==> config.mk <==
export PLATFORM = asap7
export DESIGN_NAME = mem_sub_unit_arbiter
export DESIGN_NICKNAME = d
export VERILOG_FILES = /design/src/rtl/mem_sub_unit_arbiter.sv
export SDC_FILE = /design/constraint.sdc
export NUM_CORES = 1
export LEC_CHECK = 0
export BUFFER_PORTS_ARGS = -buffer_cell BUFx4_ASAP7_75t_R
export CORE_MARGIN = 3
export CORE_UTILIZATION = 32
export CORNER = BC
export DETAILED_ROUTE_END_ITERATION = 6
export GPL_TIMING_DRIVEN = 0
export HOLD_SLACK_MARGIN = 6.0
export PLACE_DENSITY = 0.95
export SYNTH_ARGS = -nofsm -noshare
export SYNTH_HDL_FRONTEND = slang
export SYNTH_SLANG_ARGS = --single-unit
==> constraint.sdc <==
# times in ps, capacitances in fF
create_clock -name clk -period 260 [get_ports clk]
set_input_delay 39 -clock clk [delete_from_list [all_inputs] [get_ports clk]]
set_output_delay 39 -clock clk [all_outputs]
set_load 3 [all_outputs]
==> src/rtl/mem_sub_unit_arbiter.sv <==
// Round-robin arbiter sharing one memory sub-unit among NUM_REQ requesters, with in-order read-return routing.
// Latency: requests forward to the responder in the same cycle; read data returns to its owner in the same cycle it arrives.
// Backpressure: req_ready falls when mem_ready is low or MAX_INFLIGHT reads are outstanding; a same-cycle return does not lift full.
module mem_sub_unit_arbiter #(
  parameter int NUM_REQ      = 2,
  parameter int MAX_INFLIGHT = 4
) (
  input  logic                   clk,
  input  logic                   rst,
  input  logic [NUM_REQ-1:0]     req_new_request,
  input  logic [NUM_REQ*32-1:0]  req_addr,
  input  logic [NUM_REQ*32-1:0]  req_data_in,
  input  logic [NUM_REQ-1:0]     req_re,
  input  logic [NUM_REQ-1:0]     req_we,
  input  logic [NUM_REQ*4-1:0]   req_be,
  output logic [NUM_REQ-1:0]     req_ready,
  output logic [NUM_REQ-1:0]     req_data_valid,
  output logic [31:0]            req_data_out,
  output logic                   mem_new_request,
  output logic                   mem_re,
  output logic                   mem_we,
  output logic [31:0]            mem_addr,
  output logic [31:0]            mem_data_in,
  output logic [3:0]             mem_be,
  input  logic                   mem_ready,
  input  logic                   mem_data_valid,
  input  logic [31:0]            mem_data_out,
  output logic                   idle,
  output logic                   protocol_error
);

  localparam int PW = (NUM_REQ > 1) ? $clog2(NUM_REQ) : 1;
  localparam int AW = $clog2(MAX_INFLIGHT);
  localparam int CW = AW + 1;
  localparam logic [CW-1:0] FULL_CNT = CW'(MAX_INFLIGHT);

  logic [PW-1:0] rr_ptr_q, rr_ptr_d;
  logic [CW-1:0] count_q, count_d;
  logic [AW-1:0] wr_ptr_q, wr_ptr_d;
  logic [AW-1:0] rd_ptr_q, rd_ptr_d;
  logic          protocol_error_q, protocol_error_d;
  logic [PW-1:0] owner_q [MAX_INFLIGHT];
  logic [PW-1:0] owner_d [MAX_INFLIGHT];

  logic          full;
  logic          can_accept;
  logic          grant_vld;
  logic [PW-1:0] grant_idx;
  logic          push;
  logic          pop;

  assign full       = (count_q == FULL_CNT);
  assign can_accept = mem_ready & ~full;

  // Walk requesters in round-robin order from rr_ptr; each one is ready only if nobody ahead of it is strobing.
  always_comb begin
    logic          blocked;
    logic [PW:0]   sum;
    logic [PW-1:0] idx;
    req_ready = '0;
    grant_vld = 1'b0;
    grant_idx = '0;
    blocked   = 1'b0;
    sum       = '0;
    idx       = '0;
    for (int k = 0; k < NUM_REQ; k++) begin
      sum = {1'b0, rr_ptr_q} + (PW+1)'(k);
      if (sum >= (PW+1)'(NUM_REQ)) sum = sum - (PW+1)'(NUM_REQ);
      idx = sum[PW-1:0];
      req_ready[idx] = can_accept & ~blocked;
      if (req_new_request[idx] && can_accept && !blocked) begin
        grant_vld = 1'b1;
        grant_idx = idx;
      end
      blocked = blocked | req_new_request[idx];
    end
  end

  // Forward the winner's fields straight through to the responder; outputs are zero when nothing is granted.
  always_comb begin
    mem_new_request = grant_vld;
    mem_re          = 1'b0;
    mem_we          = 1'b0;
    mem_addr        = '0;
    mem_data_in     = '0;
    mem_be          = '0;
    for (int i = 0; i < NUM_REQ; i++) begin
      if (grant_vld && grant_idx == PW'(i)) begin
        mem_re      = req_re[i];
        mem_we      = req_we[i];
        mem_addr    = req_addr[i*32 +: 32];
        mem_data_in = req_data_in[i*32 +: 32];
        mem_be      = req_be[i*4 +: 4];
      end
    end
  end

  // Return routing: the FIFO head names the owner of the data arriving now; a return with nothing outstanding is an error.
  always_comb begin
    pop            = mem_data_valid && (count_q != '0);
    req_data_valid = '0;
    if (pop) req_data_valid[owner_q[rd_ptr_q]] = 1'b1;
    req_data_out   = mem_data_out;
    idle           = (count_q == '0);
    protocol_error = protocol_error_q;
  end

  // Next-state: pointer advance, owner FIFO push/pop (read-and-write requests count as reads), sticky error.
  always_comb begin
    push             = grant_vld & mem_re;
    rr_ptr_d         = rr_ptr_q;
    count_d          = count_q;
    wr_ptr_d         = wr_ptr_q;
    rd_ptr_d         = rd_ptr_q;
    owner_d          = owner_q;
    protocol_error_d = protocol_error_q | (mem_data_valid & (count_q == '0));
    if (grant_vld) begin
      if (grant_idx == PW'(NUM_REQ - 1)) rr_ptr_d = '0;
      else                               rr_ptr_d = grant_idx + PW'(1);
    end
    if (push) begin
      owner_d[wr_ptr_q] = grant_idx;
      wr_ptr_d          = wr_ptr_q + AW'(1);
    end
    if (pop) rd_ptr_d = rd_ptr_q + AW'(1);
    if (push && !pop)      count_d = count_q + CW'(1);
    else if (pop && !push) count_d = count_q - CW'(1);
  end

  // Control state with synchronous active-low reset; reset drops every outstanding owner entry.
  always_ff @(posedge clk) begin
    if (!rst) begin
      rr_ptr_q         <= '0;
      count_q          <= '0;
      wr_ptr_q         <= '0;
      rd_ptr_q         <= '0;
      protocol_error_q <= 1'b0;
    end else begin
      rr_ptr_q         <= rr_ptr_d;
      count_q          <= count_d;
      wr_ptr_q         <= wr_ptr_d;
      rd_ptr_q         <= rd_ptr_d;
      protocol_error_q <= protocol_error_d;
    end
  end

  // Owner storage needs no reset: entries are only read below the registered count.
  always_ff @(posedge clk) begin
    owner_q <= owner_d;
  end

endmodule
# == Yosys cells after proc, flatten, opt, wreduce, memory -nomap -nowiden ==
# Cells that the tools add are included.
# Widths: inputs -> output; s select.
# totals
regBits,13
latch_bits,0
ram_bits,0
rom_bits,0
wordCells,95
memories,0
# classes
n_addsub,8
n_mul,0
div_mod_pow,0
order_cmp,11
eq_ne,1
shift,0
muxes,37
bitwise,11
reduce_logical,18
# ops
cell,n
$mux 32,4
$mux 1,21
$logic_and 1x1->1,12
$mux 4,2
$ge 3x3->1 const B,2
$lt 1x2->1 const B,3
$mux 3,2
$not 2->3,2
$add 2x1->2 const B,2
$and 1x1->1,4
$bwmux 4,1
$add 3x1->3 const B,1
$demux 1 s1,3
$eq 3x3->1 const B,1
$ge 1x1->1 const B,3
$logic_not 1->1,3
$logic_not 3->1,1
$lt 3x1->1 const B,1
$not 1->1,3
$reduce_bool 3->1,1
$sub 3x1->3 const B,1
$add 1x1->2 const B,1
$and 2x2->2,1
$bmux 1 s2,1
9 further kinds,10

# == Depth between registers and ports, before layout ==
# Gate-level depths: netlist of the first run.
# depth
depth_word,17
ltp_mapped,7

# == Least setup slack after synthesis of the first run ==
# OpenSTA, ideal clock, no wires.
# synth_timing
kind,reg-to-output
from,register count_q[0]
to,output port mem_addr[10]
t_arrival_ps,173.6
t_required_ps,221.0
path_slack_ps,47.4
stages_incl_launch_ff,7
path_cell_list,DFFHQNx1 NAND2x2 OA21x2 AND3x1 BUFx6f BUFx2 AO32x1
# synth_between
elab_chain_len,10
# synth_lines
element,line_no,text
start: declaration,38,"logic [CW-1:0] count_q, count_d;"
start signal: assignment,140,count_q <= count_d;
$eq 3x3->1 *,52,assign full = (count_q == FULL_CNT);
$not 1->1 *,53,assign can_accept = mem_ready & ~full;
$and 1x1->1 *,53,
$logic_and 1x1->1,71,if (req_new_request[idx] && can_accept && !blocked) begin
$mux 1 / $logic_and 1x1->1 (equally long branches),71,
$mux 1,71,
$not 1->1,88,if (grant_vld && grant_idx == PW'(i)) begin
$logic_and 1x1->1,88,
$mux 32,88,
$mux 32 *,88,
end: declaration,22,"output logic [31:0] mem_addr,"
# Every way passes the cells marked *; elsewhere a longest branch is shown, timed or not.

# == Worst setup path in the final report of the first run ==
# layout_timing
from,register count_q[1]
to,output port mem_addr[14]
# The elaborated chain is that of the path after synthesis.

==> results of run 1 <==
==> metrics by stage <==
step	instance area (sq um)	setup slack (ps)	std cells	hold slack [ps]
finish	51.8	6.60	535	27.6
CTS	51.5	-1.38	532	27.1
floorplan	23.3	47.4	214	45.7
global route	51.8	-0.326	535	27.4
global placement	50.8	23.7	526	47.1
detailed placement	50.8	21.3	526	47.9
==> path summary, 6_finish.rpt <==
| kind | end | from | slack, ps |
|---|---|---|---|
| hold / removal | wr_ptr_q[1]$_SDFFE_PN0P_ | rst | 28 |
| setup reg to reg | owner_q[0]$_DFFE_PP_ | count_q[1]$_SDFFE_PN0P_ | 73 |
| setup / recovery | mem_addr[14] | count_q[1]$_SDFFE_PN0P_ | 7 |
| hold reg to reg | owner_q[3]$_DFFE_PP_ | owner_q[3]$_DFFE_PP_ | 48 |
==> layout make-up <==
| type | count | share of cell area (%) |
|---|---|---|
| plain buffers | 57 | 8.66 |
| clock buffers | 4 | 0.872 |
| inverters | 13 | 1.21 |
| multi-input cells | 131 | 28.1 |
| flip-flops and latches | 13 | 7.37 |
| well taps | 60 | 3.37 |
| repair buffers | 257 | 50.4 |
==> per-layer routing <==
metal	up-vias	global-route usage, %
M1	1345	-
M2	1845	14.1
M3	439	18.0
M4	142	14.5
M5	0	7.20
M6	0	0
M7	-	0
==> timing repair <==
| action | CTS | global route |
|---|---|---|
| pin swaps | 0 | 2 |
| endpoints found under the setup margin | 69 | 60 |
| resized for setup | 5 | 4 |
| setup buffers | 2 | 3 |
==> flip-flops by register name, indices dropped and copies added, names as in the netlist <==
| register | count |
|---|---|
| owner_q | 4 |
| count_q | 3 |
| rd_ptr_q | 2 |
| wr_ptr_q | 2 |
| protocol_error | 1 |
| rr_ptr_q | 1 |
==> report_power, final <==
part	internal, mW	switching, mW
Clock	0.0414	0.0277
Combinational	0.190	0.123
Sequential	0.0867	0.00660
Total	0.318	0.157
==> critical path, cell delays in order (launching register included) <==
cell,delay (ps)
DFFHQNx2,48
NAND2x2,13
OA21x2,21
AND3x1,21
BUFx6f,16
BUFx3,19
AO32x1,21
BUFx4,20
==> cell usage after synthesis (2+ instances only) <==
| cell type | count |
|---|---|
| AO32x1 | 69 |
| BUFx2 | 54 |
| DFFHQNx1 | 13 |
| INVx1 | 12 |
| AND2x2 | 9 |
| AO21x1 | 6 |
| OR3x1 | 6 |
| NOR2x1 | 5 |
| AND4x1 | 4 |
| AO21x2 | 4 |
| OA21x2 | 4 |
| AND3x1 | 3 |
| BUFx6f | 3 |
| NAND2x1 | 3 |
| OA211x2 | 3 |
| OAI21x1 | 3 |
| NAND2x2 | 2 |
| XNOR2x1 | 2 |
==> placed cells by master (no fill, tap or decap), types with 2 or more instances in the layout <==
| master | instances |
|---|---|
| AO21x1 | 6 |
| AND2x2 | 9 |
| NAND2x1 | 3 |
| BUFx4 | 252 |
| INVx1 | 12 |
| NOR2x1 | 5 |
| AO32x1 | 69 |
| XNOR2x1 | 2 |
| AO21x2 | 4 |
| DFFHQNx2 | 2 |
| OAI21x1 | 3 |
| AND4x1 | 4 |
| BUFx6f | 3 |
| BUFx3 | 10 |
| AND3x1 | 3 |
| NAND2x2 | 2 |
| DFFHQNx1 | 11 |
| OR3x1 | 6 |
| OA21x2 | 4 |
| BUFx2 | 51 |
| OA211x2 | 3 |
==> kinds of logic after synthesis <==
group | share of synthesized area (%)
AOI/OAI and AO/OA | 44.6
xor gates and xnor gates | 2.19
buffers and inverters | 21.4
DFF | 16.2
and+or+nand+nor | 15.6
==> impl_metrics.env, run 1 <==
export IMPL_reg2regPathDepth=7
export IMPL_fmax_mhz=3950
export IMPL_synth_seq_cells=13
export IMPL_synth_distinct_cells=27
export IMPL_cts_tree="done"
export IMPL_p_leak_nw=34.9
export IMPL_tightest_slew_ps=67.5
export IMPL_ff_latch_area_sq_um=3.82
export IMPL_start_kind="flop"
export IMPL_required_ps=221
export IMPL_core_region_area_sq_um=68.7
export IMPL_drc=0
export IMPL_grt_pass1_wl_mm=2.63
export IMPL_areaGrowthSynthToFinish_pct=122
export IMPL_dpl_hpwl_mm=1.83
export IMPL_min_path_cells=2
export IMPL_track_usage_pct=10.6
export IMPL_power_density_mw_per_mm2=9170
export IMPL_status="complete, no violations"
export IMPL_vias_per_cell=7.05
export IMPL_syn_num_nets=392
export IMPL_fin_nets=654
export IMPL_peakVddDrop_uv=2480
export IMPL_first_pass_iters=4
export IMPL_grt_max_degree=11
export IMPL_p_total_mw=0.476
export IMPL_yosysTopAreaCellShare_pct=34.5
export IMPL_clockBufferDepth=2
export IMPL_finalSetupTns_ps=0
export IMPL_drtIter0Drc=75
export IMPL_drive_gt1_share_pct=73.1
export IMPL_route_m3_wl_um=754
export IMPL_synth_largest_area_cell="AO32x1"
export IMPL_cp_data_arrival_time_ps=214
export IMPL_die_y_um=14.5
export IMPL_top_layer="M5"
export IMPL_clk_pin_slew_ps=20
export IMPL_finish_utilization_pct=75.5
export IMPL_multi_input_area_sq_um=14.6
export IMPL_async_flop_share_pct=0
export IMPL_vias=3771
export IMPL_ios=287
export IMPL_timing_max_slew_rel_slack_pct=78.9
export IMPL_grt_remaining_overflow=0
export IMPL_fillers=361
export IMPL_yosysSeqAreaShare_pct=16.2
export IMPL_yosysWarnings=1
export IMPL_syn_inst=214
export IMPL_cts_made_buffers=3
export IMPL_wl_m2_um=459
export IMPL_hold_viol_final=0
export IMPL_cts_root_buf="BUFx2"
export IMPL_crit_type="flop to output pin"
export IMPL_netlist_area_sq_um=23.3
export IMPL_finalCriticalPeriod_ps=253
export IMPL_die_area_sq_um=211
export IMPL_gp_congestion=0.570
export IMPL_num_rows=30
export IMPL_chipWidth_um=14.5
export IMPL_worstPathMaxFanout=10
export IMPL_end_kind="output pin"
export IMPL_drv_cap=0
export IMPL_synth_flop_cell="DFFHQNx1"
export IMPL_io_buffers=252
export IMPL_n_antenna_cell=0
export IMPL_ant_nets=0
export IMPL_finalCritPeriodShare_pct=97.5
export IMPL_grt_pass1_vias=3498
export IMPL_htree_num_levels=1
export IMPL_start_util_pct=34.0
export IMPL_netlist_top_cells_area="AO32x1 (34%), BUFx2 (17%), DFFHQNx1 (16%)"
export IMPL_routed_wl_mm=2.00
export IMPL_drv_slew=0
export IMPL_fin_skew_ps=2.14
export IMPL_setup_viol=0
export IMPL_wl_per_cell_um=3.73
export IMPL_hold_buffers=0
export IMPL_cts_sinks=13
export IMPL_wl_m4_um=535
export IMPL_hp_class="input pin to flop"
export IMPL_clk_latency_ps=32
export IMPL_syn_avg_cell_area_sq_um=0.109
Note: power is estimated with default switching activity, not from simulation.
==> run 2, diff against run 1 <==
- BUFFER_PORTS_ARGS: -buffer_cell BUFx4_ASAP7_75t_R -> unset
- CORE_UTILIZATION: 32 -> 63
- DONT_BUFFER_PORTS: unset -> 1
- PLACE_DENSITY: 0.95 -> 0.92
==> run 2 against run 1 <==
- sequential cell count unchanged
- sequential share of layout area increased by 7.8 points
- register-to-register slack about the same
==> impl_metrics.env, run 2 (synthesis results as in run 1) <==
export IMPL_status="complete, no violations"
export IMPL_largest_register_ffs=4
export IMPL_crit_slowest_cell="DFFHQNx2"
export IMPL_p_leak_nw=14.9
export IMPL_timing_final_ws_setup_ps=8.24
export IMPL_track_usage_pct=12.1
export IMPL_tightest_slew_ps=65.7
export IMPL_ff_latch_area_sq_um=3.82
export IMPL_timing_max_slew_rel_slack_pct=79.5
export IMPL_setup_viol=0
export IMPL_first_pass_iters=4
export IMPL_grt_remaining_overflow=0
export IMPL_power_density_mw_per_mm2=11900
export IMPL_cp_cell_sequence="NAND2x2 -> OA21x2 -> AND3x1 -> BUFx6f -> BUFx2 -> AO32x1"
export IMPL_routed_wl_mm=1.60
export IMPL_areaGrowthSynthToFinish_pct=7.74
export IMPL_ios=287
export IMPL_cts_made_buffers=3
export IMPL_hold_slack_ps=21.9
export IMPL_fin_area_sq_um=25.2
export IMPL_fillers=173
export IMPL_finalCriticalPeriod_ps=252
export IMPL_hp_class="input pin to flop"
export IMPL_core_region_area_sq_um=34.3
export IMPL_dpl_hpwl_mm=1.48
export IMPL_top_register="owner_q"
export IMPL_drc=0
export IMPL_dp_slack_ps=33.3
export IMPL_drv_cap=0
export IMPL_drv_slew=0
export IMPL_cp_top_family="compound AO/OA/AOI/OAI gates"
export IMPL_start_kind="flop"
export IMPL_num_rows=21
export IMPL_finalSetupTns_ps=0
export IMPL_grt_max_degree=11
export IMPL_required_ps=221
export IMPL_cts_sinks=13
export IMPL_cp_data_arrival_time_ps=213
export IMPL_start_util_pct=68.1
export IMPL_hold_viol_final=0
export IMPL_n_antenna_cell=0
export IMPL_drtIter0Drc=189
export IMPL_finalCritPeriodShare_pct=96.8
export IMPL_io_buffers=0
export IMPL_fin_skew_ps=1.60
export IMPL_top_regs="owner_q x4, count_q x3"
export IMPL_chipWidth_um=12.1
export IMPL_fmax_mhz=3970
export IMPL_multi_input_area_sq_um=14.6
export IMPL_placed_area_sq_um=24.6
export IMPL_clockBufferDepth=2
export IMPL_vias=2586
export IMPL_layout_commonest_cell="AO32x1"
export IMPL_grt_setup_unrepaired="false"
export IMPL_end_kind="output pin"
export IMPL_wl_per_cell_um=6.07
export IMPL_clk_latency_ps=30
export IMPL_htree_num_levels=1
export IMPL_peakVddDrop_uv=3600
export IMPL_crit_type="flop to output pin"
export IMPL_gp_congestion=0.718
export IMPL_cts_root_buf="BUFx2"
export IMPL_clk_pin_slew_ps=17
export IMPL_die_y_um=12.1
export IMPL_hold_buffers=0
export IMPL_drive_gt1_share_pct=42.1
export IMPL_max_stage_delay_ps=50
export IMPL_worstPathMaxFanout=10
export IMPL_p_total_mw=0.299
export IMPL_ant_nets=0
export IMPL_grt_pass1_vias=2317
export IMPL_fin_nets=400
export IMPL_layout_common_cells="AO32x1 (69), BUFx2 (58), INVx1 (12), DFFHQNx1 (11), AND2x2 (9)"
export IMPL_grt_pass1_wl_mm=2.05
export IMPL_cp_num_buf_inv=2
export IMPL_vias_per_cell=9.83
export IMPL_cts_tree="done"
export IMPL_die_area_sq_um=146
[run 2: metrics by stage]
step | instances | utilization [%]
finish | 263 | 73.3
detailed placement | 256 | 71.6
global route | 263 | 73.3
CTS | 260 | 72.5
floorplan | 214 | -
global placement | 256 | 71.6
[run 2: layout make-up]
class | count | share of cell area, %
inverters | 13 | 2.49
plain buffers | 57 | 17.4
multi-input cells | 131 | 57.9
clock buffers | 4 | 1.16
flip-flops and latches | 13 | 15.2
well taps | 42 | 4.87
repair buffers | 3 | 1.04
[run 2: final timing paths]
path,from,end,slack (ps),cells past startpoint
setup / recovery,count_q[0]$_SDFFE_PN0P_,mem_data_in[15],8,6
hold / removal,mem_data_valid,protocol_error$_SDFF_PN0_,22,2
setup reg to reg,count_q[0]$_SDFFE_PN0P_,owner_q[3]$_DFFE_PP_,74,7
hold reg to reg,owner_q[3]$_DFFE_PP_,owner_q[3]$_DFFE_PP_,47,2
[run 2: routing by layer]
metal | vias up | wire length, um | GRT usage [%] | share of wire, %
M3 | 467 | 480 | 15.9 | 30
M5 | 8 | 226 | 10.3 | 14
M7 | - | 0 | 0 | 0
M4 | 123 | 573 | 23.0 | 36
M2 | 1143 | 308 | 13.6 | 19
M1 | 837 | - | - | -
M6 | 8 | 6 | 0.443 | 0.38
[run 2: what timing repair did]
item                                    CTS  global route
setup buffers                             0             3
endpoints found under the setup margin   45            60
gates resized for setup                   1             1
[run 2: where the power goes]
part,switching [mW],leakage [nW],total [mW],internal (mW)
Sequential,0.00693,2.21,0.0938,0.0869
Combinational,0.0990,12.5,0.161,0.0616
Clock,0.0244,0.174,0.0448,0.0205
Total,0.130,14.9,0.299,0.169
[run 2: worst reg2reg max path: stages, from the launching register on]
cell      delay [ps]
DFFHQNx2          50
NAND2x2           15
OA21x2            23
AND3x1            23
BUFx6f            16
BUFx6f            17
AND4x1            23
AO21x2            13
